**config.mk**
```make
export PLATFORM = asap7
export DESIGN_NAME = led_blink_scheduler
export DESIGN_NICKNAME = d
export VERILOG_FILES = /design/src/rtl/led_blink_scheduler.sv
export SDC_FILE = /design/constraint.sdc
export NUM_CORES = 1
export LEC_CHECK = 0
export ABC_AREA = 1
export BUFFER_PORTS_ARGS = -buffer_cell BUFx4_ASAP7_75t_R
export CAP_MARGIN = 20
export CORE_MARGIN = 2
export CORE_UTILIZATION = 59
export CORNER = TC
export DETAILED_ROUTE_END_ITERATION = 12
export PLACE_DENSITY_LB_ADDON = 0.05
export SETUP_SLACK_MARGIN = 2.0
export SLEW_MARGIN = 20
export SYNTH_ARGS = -nofsm -noshare
export SYNTH_HDL_FRONTEND = slang
export SYNTH_SLANG_ARGS = --single-unit
```
**constraint.sdc**
```tcl
# times in ps, capacitances in fF
create_clock -name clk -period 350 [get_ports clk]
set_clock_uncertainty 10 [all_clocks]
set_input_delay 35 -clock clk [delete_from_list [all_inputs] [get_ports clk]]
set_output_delay 35 -clock clk [all_outputs]
set_load 5 [all_outputs]
```
**src/rtl/led_blink_scheduler.sv**
```systemverilog
// led_blink_scheduler: shares one LED between three requesters, each asking
// for a burst of N visible blinks. A round-robin arbiter picks a requester
// while idle, a prescaler turns clk into PRESCALE-cycle phases, and a
// sequencer FSM plays N x (ON, OFF) followed by one GAP phase.
//
// Ports:
//   clk     system clock
//   rst_n   synchronous active-low reset (aborts any sequence, no done pulse)
//   req     request level per requester (bit i = requester i)
//   blinks  blink count per requester, bits [i*BLINKS_W +: BLINKS_W]
//   led     registered LED drive, active high
//   gnt     one-hot grant, held for the whole sequence
//   done    one-cycle completion pulse for the granted requester
//   busy    high whenever the sequencer is not idle
//
// Optional feature: define LED_DIM_EN to dim the ON phase with a 4-bit
// free-running PWM (led = pwm < DIM during ON).
module led_blink_scheduler #(
    parameter int unsigned PRESCALE   = 50000,
    parameter int unsigned PRESCALE_W = 16,
    parameter int unsigned BLINKS_W   = 3
`ifdef LED_DIM_EN
    ,
    parameter int unsigned DIM        = 4
`endif
) (
    input  logic                    clk,
    input  logic                    rst_n,
    input  logic [2:0]              req,
    input  logic [3*BLINKS_W-1:0]   blinks,
    output logic                    led,
    output logic [2:0]              gnt,
    output logic [2:0]              done,
    output logic                    busy
);

    typedef enum logic [1:0] {
        IDLE = 2'd0,
        ON   = 2'd1,
        OFF  = 2'd2,
        GAP  = 2'd3
    } state_t;

    state_t                state, state_n;
    logic [PRESCALE_W-1:0] pre, pre_n;
    logic [BLINKS_W-1:0]   cnt, cnt_n;
    logic [1:0]            last_grant, last_grant_n;
    logic [2:0]            gnt_n, done_n;
    logic                  led_n, busy_n;
    logic                  tick;
    logic [1:0]            pick;
    logic [BLINKS_W-1:0]   pick_cnt;
    logic                  led_on;

    // Round-robin pick: first requesting bit searching upward from last_grant+1.
    always_comb begin
        pick = 2'd0;
        case (last_grant)
            2'd0: begin
                if (req[1])      pick = 2'd1;
                else if (req[2]) pick = 2'd2;
                else             pick = 2'd0;
            end
            2'd1: begin
                if (req[2])      pick = 2'd2;
                else if (req[0]) pick = 2'd0;
                else             pick = 2'd1;
            end
            default: begin
                if (req[0])      pick = 2'd0;
                else if (req[1]) pick = 2'd1;
                else             pick = 2'd2;
            end
        endcase
        pick_cnt = blinks[int'(pick)*BLINKS_W +: BLINKS_W];
    end

    assign tick = (pre == PRESCALE_W'(PRESCALE - 1));

`ifdef LED_DIM_EN
    logic [3:0] pwm, pwm_n;

    // Free-running PWM; led is computed from the value the counter will hold
    // next so the registered led lines up with the registered pwm.
    assign pwm_n  = pwm + 4'd1;
    assign led_on = (32'(pwm_n) < DIM);

    always_ff @(posedge clk) begin
        if (!rst_n) pwm <= 4'd0;
        else        pwm <= pwm_n;
    end
`else
    assign led_on = 1'b1;
`endif

    // Next-state and next-output logic.
    always_comb begin
        state_n      = state;
        pre_n        = pre;
        cnt_n        = cnt;
        last_grant_n = last_grant;
        gnt_n        = gnt;
        done_n       = 3'b000;
        busy_n       = busy;
        led_n        = 1'b0;

        if (state != IDLE) begin
            pre_n = tick ? '0 : pre + PRESCALE_W'(1);
        end

        case (state)
            IDLE: begin
                pre_n = '0;
                if (req != 3'b000) begin
                    gnt_n        = 3'b001 << pick;
                    last_grant_n = pick;
                    cnt_n        = pick_cnt;
                    busy_n       = 1'b1;
                    state_n      = (pick_cnt != '0) ? ON : GAP;
                end
            end
            ON: begin
                if (tick) begin
                    state_n = OFF;
                    cnt_n   = cnt - BLINKS_W'(1);
                end
            end
            OFF: begin
                if (tick) state_n = (cnt != '0) ? ON : GAP;
            end
            GAP: begin
                if (tick) begin
                    state_n = IDLE;
                    gnt_n   = 3'b000;
                    busy_n  = 1'b0;
                    done_n  = gnt;
                end
            end
            default: state_n = IDLE;
        endcase

        led_n = (state_n == ON) && led_on;
    end

    // State and registered outputs.
    always_ff @(posedge clk) begin
        if (!rst_n) begin
            state      <= IDLE;
            pre        <= '0;
            cnt        <= '0;
            last_grant <= 2'd2;
            gnt        <= 3'b000;
            done       <= 3'b000;
            busy       <= 1'b0;
            led        <= 1'b0;
        end else begin
            state      <= state_n;
            pre        <= pre_n;
            cnt        <= cnt_n;
            last_grant <= last_grant_n;
            gnt        <= gnt_n;
            done       <= done_n;
            busy       <= busy_n;
            led        <= led_n;
        end
    end

endmodule

```
Word-level counts from Yosys, hierarchy flattened
Cells that the tools add are included.
Word-level totals
  bits in registers: 31
  input bits: 14
  output and inout port bits: 8
  word-level logic and storage cells: 60
Cells by class
  add/subtract/negate cells: 2
  multipliers: 1
  equal/unequal tests: 9
  shift-type cells: 2
  mux-type cells: 24
  bitwise operators: 1
  reduce and logical (&&, ||, !) cells: 13
Operator list (count)
  2-bit 2-to-1 mux: 11
  16-bit by 1-bit adder with 16-bit output (second input constant): 1
  16-bit equality test (second input constant): 1
  16-bit 2-to-1 mux: 1
  3-bit 2-to-1 mux: 4
  3-bit one-hot mux with 2 select lines: 2
  3-bit AND reduction: 3
  3-bit nonzero test: 3
  9-bit by 5-bit variable part select with 3-bit output: 1
  2-bit one-hot mux with 4 select lines: 1
  2-bit by 1-bit equality test with 1-bit output (second input constant): 3
  2-bit inequality test (second input constant): 3
  2-bit nonzero test: 3
  2-bit equality test (second input constant): 2
  2-bit zero test: 2
  2-bit by 2-bit multiplier with 4-bit output (second input constant): 1
  2-bit one-hot mux with 2 select lines: 1
  1-bit 2-to-1 mux: 3
  1-bit by 2-bit left shift with 3-bit output (first input constant): 1
  3-bit by 1-bit subtractor with 3-bit output (second input constant): 1
  1-bit one-hot mux with 2 select lines: 1
  2-bit AND reduction: 1
  2-bit OR reduction: 1
  1-bit inverter: 1

Longest topological paths before layout
Gate-level depths: netlist of the first run.
  depth in word-level cells: 10
  mapped depth: 10

Worst setup path after synthesis of the first run
OpenSTA, ideal clock, no wires.
  path kind: reg2reg
  from: register pre[0]
  to: register cnt[0]
  library setup time: 20.9 ps
  arrival time: 228.7 ps
  path slack: 90.4 ps
  cell stages (with the launch flop): 9
  buffers on the path: 0
  clock period less this slack: 259.6 ps
  path through: DFFHQNx1 NOR2x2 NAND2x2 NOR2x2 AND2x4 NAND2x2 OAI21x1 OA21x2 AOI21x1
Between the ends
  cells in the longest elaborated chain, start to end: 3
RTL lines
  start, declared: line 45  | logic [PRESCALE_W-1:0] pre, pre_n;
  start signal, assigned: line 158  | pre <= pre_n;
  16-bit equality test: line 78  | assign tick = (pre == PRESCALE_W'(PRESCALE - 1));
  2-bit inequality test (no line)
  3-bit AND reduction (no line)
  end signal, assigned: line 159  | cnt <= cnt_n;
  end, declared: line 46  | logic [BLINKS_W-1:0] cnt, cnt_n;
Every way passes these cells.
A chain may end at the register's enable or synchronous reset.

Final worst setup path of the first run
  from: register last_grant[1]
  to: register led
Between the ends
  cells in the longest elaborated chain, start to end: 9
  elaborated cells on any way between the ends: 10
RTL lines
  start, declared: line 47  | logic [1:0] last_grant, last_grant_n;
  start signal, assigned: line 160  | last_grant <= last_grant_n;
  2-bit by 1-bit equality test with 1-bit output / 2-bit zero test (equally long branches): line 58  | case (last_grant)
  2-bit one-hot mux with 2 select lines *: line 58
  2-bit by 2-bit multiplier with 4-bit output *: line 75  | pick_cnt = blinks[int'(pick)*BLINKS_W +: BLINKS_W];
  9-bit by 5-bit variable part select with 3-bit output *: line 75
  3-bit nonzero test *: line 119  | state_n = (pick_cnt != '0) ? ON : GAP;
  2-bit 2-to-1 mux *: line 119
  2-bit 2-to-1 mux *: line 114  | if (req != 3'b000) begin
  2-bit one-hot mux with 4 select lines *: line 111  | case (state)
  2-bit by 1-bit equality test with 1-bit output *: line 142  | led_n = (state_n == ON) && led_on;
  end signal, assigned: line 164  | led <= led_n;
  end, declared: line 31  | output logic led,
Mark *: on every way between the ends. The rest lies on a longest branch, timed or not.

==> results.tsv, run 1 <==
stage	metric	value	unit
clocking	numCtsBuffers	5	
routing	routedWlPerCell	1.42	µm
worst_setup_path	cp-end-kind	register	
final_layout	fillCellCount	265	
floorplanning	ioPinCount	22	
final_layout	n_antenna_cell	0	
pwr	p_per_area	8650	mW/mm²
clocking	cts_buffer_depth	2	
final_layout	nets	281	
clocking	clk_pin_slew	32	ps
timing	drv_slew	0	
routing	drtIter0Drc	50	
pwr	internal_power	183	µW
clocking	cts_tree	done	
clocking	clkLatencyLatePin	52	ps
worst_setup_path	path_cells	NOR2x1, AOI21x1, AND2x2, AOI21x1, NAND2x1, OAI21x1, NOR2x1	
routing	firstDrtPassIters	2	
timing	rsz0062_at_grt	false	
timing	min_period	292	ps
routing	antenna_left	0	
worst_setup_path	crit_type	register to register	
synth	synth-compound-area-share	19.5	%
routing	vias	1938	
synth	syn_nets	254	
min_path	min_path_type	input pin to register	
synth	synth_simple_gate_area_share	40.1	%
worst_setup_path	cp_max_fo	12	
floorplanning	start_util	61.5	%
timing	setup_ws	58.2	ps
synth	yosys.cell_types.count	30	
final_layout	final_layout_size_suffix_gt1_share	23.9	%
place	pre_cts_ws	59.3	ps
synth	ys_seq_area_share	31.7	%
global_routing	grt_pass1_vias	1840	
place	dp_hpwl	375	µm
timing	hold_violations	0	
global_routing	grt_usage	4.76	%
clocking	cts_resized	0	
worst_setup_path	slowest_stage	DFFHQNx1	
clocking	h-tree-depth	2	
status	status	finished clean	
clocking	cts_sinks	31	
pwr	p_leak	0.0259	µW
place	gp_congestion	0.555	
worst_setup_path	cp_data_arrival_time	322	ps
routing	drc	0	
routing	drt-total-wl	453	µm
pwr	switching_share	35.2	%
synth	netlist_instances	240	
floorplanning	die_area	120	µm²
synth	avgSynthCellArea	0.119	µm²
floorplanning	dieHeight	10.9	µm
timing	whs	17.9	ps
synth	ys_ff_latch	31	
synth	synth_area_leaders	DFFHQNx1 (32%), NAND2x1 (11%), AOI21x1 (9.0%), INVx1 (6.8%), NOR2x1 (6.8%)	
timing	fmax	3430	MHz
floorplanning	die_w	10.9	µm
synth	synth-adder-area-share	0	%
floorplanning	core	46.3	µm²
pwr	p_sw	99.4	µW
routing	vias_per_cell	6.09	
clocking	root_buffer	BUFx2	
synth	yosysTopAreaCellShare	31.7	%
synth	synth_top_cell_by_area	DFFHQNx1	
global_routing	grt_max_degree	13	
pwr	p_clk_share	25.0	%
worst_setup_path	critPathMaxStageDelay	88	ps
timing	worst_pin_slew	110	ps
pwr	seq_power_share	43.3	%
run	drv_cap	0	
synth	synthXorXnorAreaFrac	0	%
global_routing	grt_pass1_wl	763	µm
synth	synth_comb_area_leader	simple AND/OR/NAND/NOR gates	
synth	yosys_warnings	1	
synth	syn_area	28.5	µm²
timing	setup-violations-final	0	
timing	max_slew_margin	65.6	%
global_routing	overflow	0	
pwr	combPwrFrac	31.7	%
worst_setup_path	worst_ep_required_time	380	ps
floorplanning	rows	25	
final_layout	syn_to_final_growth	14.6	%
place	io_buffers	21	
timing	setup_tns	0	ps
pwr	ir_drop	0.00175	V
timing	fin_crit_sh	83.4	%
worst_setup_path	cp-start-kind	register	
[stage by stage]
stage	cells	power (µW)	instance area [µm²]	util [%]
after floorplan	240	202	28.5	-
final	318	282	32.6	70.5
after global routing	318	291	32.6	70.5
after global placement	309	216	31.8	68.7
after CTS	317	283	32.6	70.4
after detailed placement	309	217	31.8	68.7
[area by class of cell]
class / count / area (µm²) / area share, %
multi-input combinational: 159 / 17.0 / 52.0
sequential: 31 / 9.04 / 27.7
timing repair buffer: 23 / 2.30 / 7.06
inverter: 47 / 2.11 / 6.48
tap: 50 / 1.46 / 4.47
clock buffer: 7 / 0.685 / 2.10
clock inverter: 1 / 0.0729 / 0.223
[cell families (layout without fill, tap and decap cells)]
family	Yosys count	after routing
buffers and inverters	50	78
and+or+nand+nor	109	109
DFF	31	31
AOI/OAI and AO/OA	50	50
[placed cells by master, fill, tap and decap left out, drive strengths merged]
master and count:
OAI21 10, NOR3 7, NAND2 37, OR2 1
AND2 10, AOI211 1, BUF 30, OA21 10
AO21 7, OR5 1, INV 48, AOI21 22
NAND3 8, OR4 4, AND4 2, NOR2 25
AND3 11, DFFHQN 31, OR3 3
[what timing repair did]
action,in CTS,in global routing
endpoints found under the hold margin,0,3
hold buffers,0,1
setup buffers,0,0
[critical path, delay by kind of cell, from the launching register on]
| family | cells | cell delay [ps] |
|---|---|---|
| AO/OA/AOI/OAI | 3 | 83 |
| flip-flops | 1 | 88 |
| AND/OR/NAND/NOR | 4 | 97 |
[worst paths after layout]
kind	from	to	slack (ps)	cells after the start
min reg2reg	gnt[2]	done[2]	42	1
max	last_grant[1]	led	58	7
max reg2reg	last_grant[1]	led	58	7
min	rst_n	cnt[2]	18	4
[registers in the layout, indices dropped and copies added (netlist names)]
signal	flops
busy	1
led	1
pre	16
cnt	3
last_grant	2
gnt	3
state	2
done	3
[synthesized netlist by cell type (all sizes together)]
library cell,number
AO21,7
OR2,1
AND4,2
NAND3,8
OR4,4
OR3,3
AND3,11
AOI21,22
DFFHQN,31
OR5,1
AOI211,1
INV,47
NAND2,37
BUF,3
NOR3,7
OA21,10
AND2,10
OAI21,10
NOR2,25
[layer usage]
| metal | GRT usage, % | wire length (µm) | up-vias |
|---|---|---|---|
| M1 | - | - | 817 |
| M2 | 10.4 | 196 | 1028 |
| M3 | 8.94 | 202 | 73 |
| M4 | 1.68 | 30 | 20 |
| M5 | 2.17 | 23 | 0 |
| M6 | 0 | 0 | 0 |
| M7 | 0 | 0 | - |
[power groups by stage]
stage	Clock (µW)	Combinational [µW]	Sequential (µW)
final	70.6	89.5	122
after global routing	74.2	94.0	123
after CTS	70.8	89.7	123
after detailed placement	0	89.5	127
after global placement	0	88.9	127
after floorplan	0	77.3	125
No activity file was read; power rests on OpenSTA's default activity.
==> run 2, diff against run 1 <==
Settings changed: ABC_AREA 1 to 0, CORE_UTILIZATION 59 to 52.
Clock period 350 ps to 238 ps, I/O delays scaled along.
==> results.tsv, run 2 <==
stage	metric	value	unit
status	status	finished with violations	
status	violations	setup timing	
routing	firstDrtPassIters	2	
timing	max_slew_margin	83.9	%
synth	yosys.cell_types.count	26	
worst_setup_path	cp_max_fo	2	
final_layout	final_area	32.1	µm²
place	placed_area	30.2	µm²
synth	ys_seq_area_share	39.2	%
timing	drv_slew	0	
synth	synth_ff_type	DFFHQNx1	
synth	syn_area	23.1	µm²
global_routing	grt_pass1_vias	1901	
floorplanning	dieHeight	10.7	µm
pwr	p_sw	117	µW
final_layout	top_register	pre	
pwr	ir_drop	0.00352	V
floorplanning	die_w	10.7	µm
worst_setup_path	cp_data_arrival_time	336	ps
pwr	switching_share	28.7	%
timing	setup-violations-final	23	
timing	setup_ws	-65.2	ps
synth	synth_top_cell_by_area	DFFHQNx1	
routing	routedWlPerCell	1.57	µm
synth	ys_ff_latch	31	
routing	drt-total-wl	483	µm
clocking	numCtsBuffers	5	
clocking	cts_sinks	31	
floorplanning	start_util	54.1	%
synth	yosys_warnings	1	
synth	synth_simple_gate_area_share	35.1	%
synth	async_flop_share	0	%
timing	fin_crit_sh	127	%
clocking	clkLatencyLatePin	50	ps
pwr	p_leak	0.0330	µW
clocking	clk_pin_slew	29	ps
routing	vias	1869	
worst_setup_path	crit_type	register to register	
worst_setup_path	cp-start-kind	register	
global_routing	grt_max_degree	14	
routing	m2_length	198	µm
timing	fmax	3300	MHz
routing	antenna_left	0	
global_routing	grt_pass1_wl	832	µm
final_layout	n_antenna_cell	0	
place	gp_congestion	0.525	
final_layout	finalCoreUtilization	75.2	%
place	dp_hpwl	382	µm
final_layout	final_cell_mix	BUFx3 (53), DFFHQNx1 (31), BUFx4 (21)	
clocking	cts_buffer_depth	2	
timing	worst_pin_slew	51.6	ps
synth	yosysTopAreaCellShare	39.2	%
synth	synth_area_leaders	DFFHQNx1 (39%), NAND2x1 (6.8%), AND2x2 (6.4%), AND3x1 (6.1%), OR3x1 (4.9%)	
floorplanning	core	42.7	µm²
synth	netlist_instances	179	
routing	wl_m4	30	µm
synth	synth_common_cells	DFFHQNx1 (31), INVx1 (19), NAND2x1 (18)	
floorplanning	rows	24	
final_layout	nets	273	
global_routing	grt_usage	5.57	%
run	drv_cap	0	
synth	synth_most_common_cell	DFFHQNx1	
synth	syn_nets	193	
clocking	h-tree-depth	2	
synth	synth-compound-area-share	16.0	%
routing	maxUsedRoutingLayer	M5	
routing	drc	0	
final_layout	final_layout_size_suffix_gt1_share	47.7	%
final_layout	layout_commonest_cell	BUFx3	
clocking	cts_tree	done	
pwr	internal_power	289	µW
floorplanning	die_area	114	µm²
place	io_buffers	21	
global_routing	overflow	0	
routing	m3_length	233	µm
routing	drtIter0Drc	40	
final_layout	stdcell_count	308	
pwr	p_clk_share	24.0	%
worst_setup_path	cp-end-kind	register	
min_path	min_path_type	input pin to register	
timing	min_period	303	ps
routing	vias_per_cell	6.07	
floorplanning	ioPinCount	22	
timing	hold_violations	0	
synth	synth_comb_area_leader	simple AND/OR/NAND/NOR gates	
final_layout	largest_reg_flops	16	
place	dp_cells	288	
synth	synthXorXnorAreaFrac	4.86	%
clocking	root_buffer	BUFx2	
pwr	combPwrFrac	32.3	%
final_layout	syn_to_final_growth	39.1	%
worst_setup_path	worst_ep_required_time	271	ps
pwr	p_per_area	12700	mW/mm²
synth	synth-adder-area-share	0	%
timing	rsz0062_at_grt	true	
synth	avgSynthCellArea	0.129	µm²
pwr	seq_power_share	43.7	%
-- run 2: cell type report --
class	count	area [µm²]
clock buffers	8	0.714
repair buffers	77	7.14
fillers	223	10.6
well taps	48	1.40
flip-flops and latches	31	9.04
multi-input cells	125	13.0
inverters	19	0.831
-- run 2: path summary, 6_finish.rpt --
check	startpoint	end	slack [ps]	depth (start not counted)
worst min-delay path	rst_n	cnt[2]	12	3
worst max register to register	pre[3]	pre[15]	-65	6
worst max-delay path	pre[3]	pre[15]	-65	6
worst min register to register	gnt[0]	done[0]	49	2
-- run 2: what timing repair did --
action | 4_1_cts | 5_1_grt
pin swaps | 20 | 9
setup buffers | 11 | 2
endpoints found under the setup margin | 23 | 23
gates resized for setup | 3 | 0
hold buffers | 1 | 0
hold endpoints to repair | 7 | 0
-- run 2: per-layer routing --
metal / vias to the layer above / GRT usage (%)
M4: 18 / 2.11
M5: 0 / 1.92
M6: 0 / 0
M7: - / 0
M3: 68 / 11.0
M1: 776 / -
M2: 1007 / 12.0
-- run 2: metrics by stage --
| step | hold slack [ps] | power [µW] | setup slack [ps] | setup TNS, ps |
|---|---|---|---|---|
| after floorplan | 17.9 | 269 | -105 | -837 |
| after global placement | 51.7 | 309 | -63.1 | -916 |
| after detailed placement | 53.4 | 311 | -68.1 | -985 |
| after CTS | 12.0 | 406 | -61.3 | -882 |
| after global routing | 11.0 | 418 | -71.4 | -1045 |
| final | 12.4 | 406 | -65.2 | -931 |
-- run 2: cells by family (layout without fill, tap and decap cells) --
| group | after synthesis | in the layout |
|---|---|---|
| xor gates and xnor gates | 7 | 7 |
| and+or+nand+nor | 88 | 88 |
| buffers and inverters | 23 | 104 |
| DFF | 31 | 31 |
| AOI/OAI and AO/OA | 30 | 30 |
-- run 2: power groups by stage --
stage | Sequential [µW] | Clock, µW | Combinational [µW]
2_1_floorplan | 184 | 0 | 85.4
3_3_place_gp | 184 | 0 | 125
3_5_place_dp | 184 | 0 | 126
4_1_cts | 178 | 97.6 | 131
5_1_grt | 178 | 103 | 137
6_report | 178 | 97.5 | 131
-- run 2: critical path: stages, from the launching register on --
cell and delay, ps:
DFFHQNx1 59, OR4x1 44, OR5x1 52, OR4x1 46, OR3x1 32, XOR2x2 35
AND2x4 18
==> run 3, diff against run 2 <==
Settings changed: ABC_AREA 0 to 1, CORE_UTILIZATION 52 to 55, CTS_BUF_LIST from default to BUFx4_ASAP7_75t_R, SKIP_LAST_GASP from default to 1.
==> results.tsv, run 3 (same netlist as run 1, synthesis figures left out) <==
stage	metric	value	unit
final_layout	final_cell_mix	BUFx3 (41), INVx1 (40), NAND2x1 (33)	
routing	antenna_left	0	
clocking	root_buffer	BUFx4	
global_routing	overflow	0	
floorplanning	core	50.0	µm²
clocking	clk_pin_slew	21	ps
routing	firstDrtPassIters	3	
timing	rsz0062_at_grt	true	
run	drv_cap	0	
final_layout	top_register	pre	
global_routing	grt_pass1_wl	853	µm
timing	setup_ws	-19.5	ps
global_routing	grt_usage	5.28	%
clocking	cts_tree	done	
worst_setup_path	cp-start-kind	register	
routing	m3_length	228	µm
worst_setup_path	cp_data_arrival_time	290	ps
status	violations	setup timing	
worst_setup_path	worst_ep_required_time	270	ps
status	status	finished with violations	
timing	min_period	257	ps
place	gp_congestion	0.572	
place	io_buffers	21	
final_layout	largest_reg_flops	16	
floorplanning	start_util	56.9	%
timing	setup-violations-final	21	
pwr	p_leak	0.0342	µW
final_layout	nets	324	
routing	drtIter0Drc	37	
clocking	h-tree-depth	2	
timing	fmax	3880	MHz
clocking	numCtsBuffers	5	
timing	fin_crit_sh	108	%
pwr	p_total	438	µW
place	dp_hpwl	423	µm
routing	routedWlPerCell	1.39	µm
floorplanning	die_area	125	µm²
timing	max_slew_margin	84.5	%
routing	wl_m4	37	µm
pwr	ir_drop	0.00339	V
min_path	min_path_type	input pin to register	
global_routing	grt_max_degree	12	
clocking	clkLatencyLatePin	55	ps
final_layout	layout_commonest_cell	BUFx3	
global_routing	grt_pass1_vias	2011	
clocking	cts_sinks	31	
pwr	p_per_area	11900	mW/mm²
routing	m2_length	220	µm
worst_setup_path	crit_type	register to register	
timing	drv_slew	0	
routing	drt-total-wl	504	µm
clocking	cts_buffer_depth	2	
final_layout	final_layout_size_suffix_gt1_share	37.0	%
timing	hold_violations	0	
routing	vias	2082	
floorplanning	rows	26	
worst_setup_path	cp-end-kind	register	
routing	vias_per_cell	5.74	
floorplanning	ioPinCount	22	
floorplanning	die_w	11.2	µm
final_layout	fillCellCount	299	
timing	worst_pin_slew	49.5	ps
final_layout	syn_to_final_growth	29.9	%
worst_setup_path	cp_max_fo	5	
final_layout	n_antenna_cell	0	
routing	drc	0	
floorplanning	dieHeight	11.2	µm
timing	setup_tns	-270	ps
-- run 3: changes by cell type in the layout (fill, tap and decap cells not counted), moves of 6 or more --
| cell | previous run | this run |
|---|---|---|
| AND2x2 | 16 | 8 |
| AND3x1 | 16 | 10 |
| AOI21x1 | 2 | 22 |
| BUFx2 | 8 | 1 |
| BUFx3 | 53 | 41 |
| INVx1 | 19 | 40 |
| INVx2 | 0 | 6 |
| NAND2x1 | 18 | 33 |
| NAND3x1 | 0 | 6 |
| NOR2x1 | 5 | 21 |
| OA21x2 | 4 | 10 |
| OR3x1 | 13 | 3 |
-- run 3: routing by layer --
metal / share of wire [%] / track usage [%] / vias up
M5: 3.4 / 1.92 / 0
M4: 7.3 / 2.00 / 16
M2: 44 / 12.1 / 1095
M1: - / - / 902
M7: 0 / 0 / -
M6: 0 / 0 / 0
M3: 45 / 9.76 / 69
-- run 3: path summary, 6_finish.rpt --
check	startpoint	end	slack, ps	depth (start not counted)
worst max-delay path	pre[0]	cnt[1]	-19	8
worst min-delay path	rst_n	cnt[0]	8	4
worst max register to register	pre[0]	cnt[1]	-19	8
worst min register to register	gnt[2]	done[2]	40	1
-- run 3: timing repair --
| action | 4_1_cts | 5_1_grt |
|---|---|---|
| hold endpoints to repair | 7 | 0 |
| hold buffers | 1 | 0 |
| setup buffers | 4 | 3 |
| gates resized for setup | 0 | 8 |
| endpoints found under the setup margin | 23 | 24 |
| pin swaps | 5 | 7 |
-- run 3: worst max-delay path: stages, from the launching register on --
cell	delay, ps
DFFHQNx1	69
NOR2x2	20
NAND2x2	24
NOR2x2	17
AND2x4	24
NAND2x2	15
OAI21x1	22
BUFx3	29
AOI21x1	11
-- run 3: power by group --
group          internal (µW)  switching (µW)
Combinational           71.9            90.4
Clock                   41.8            56.1
Sequential               170            7.83
Total                    284             154
-- run 3: area by class of cell --
type	count	area, µm²	share of cell area, %
inverters	47	2.22	5.99
multi-input cells	159	17.3	46.7
well taps	52	1.52	4.10
repair buffers	66	6.24	16.9
flip-flops and latches	31	9.04	24.4
clock buffers	5	0.510	1.38
clock inverters	3	0.190	0.512
-- run 3: stage by stage --
stage | cells | setup slack, ps | hold slack, ps | instance area [µm²] | util (%)
final | 363 | -19.5 | 7.72 | 37.0 | 73.9
after global routing | 363 | -27.1 | 7.01 | 37.0 | 73.9
after CTS | 360 | -14.7 | 6.78 | 36.4 | 72.7
after detailed placement | 347 | -25.2 | 44.7 | 35.3 | 70.5
after global placement | 347 | -20.1 | 43.3 | 35.3 | 70.5
after floorplan | 240 | -20.7 | 37.7 | 28.7 | -
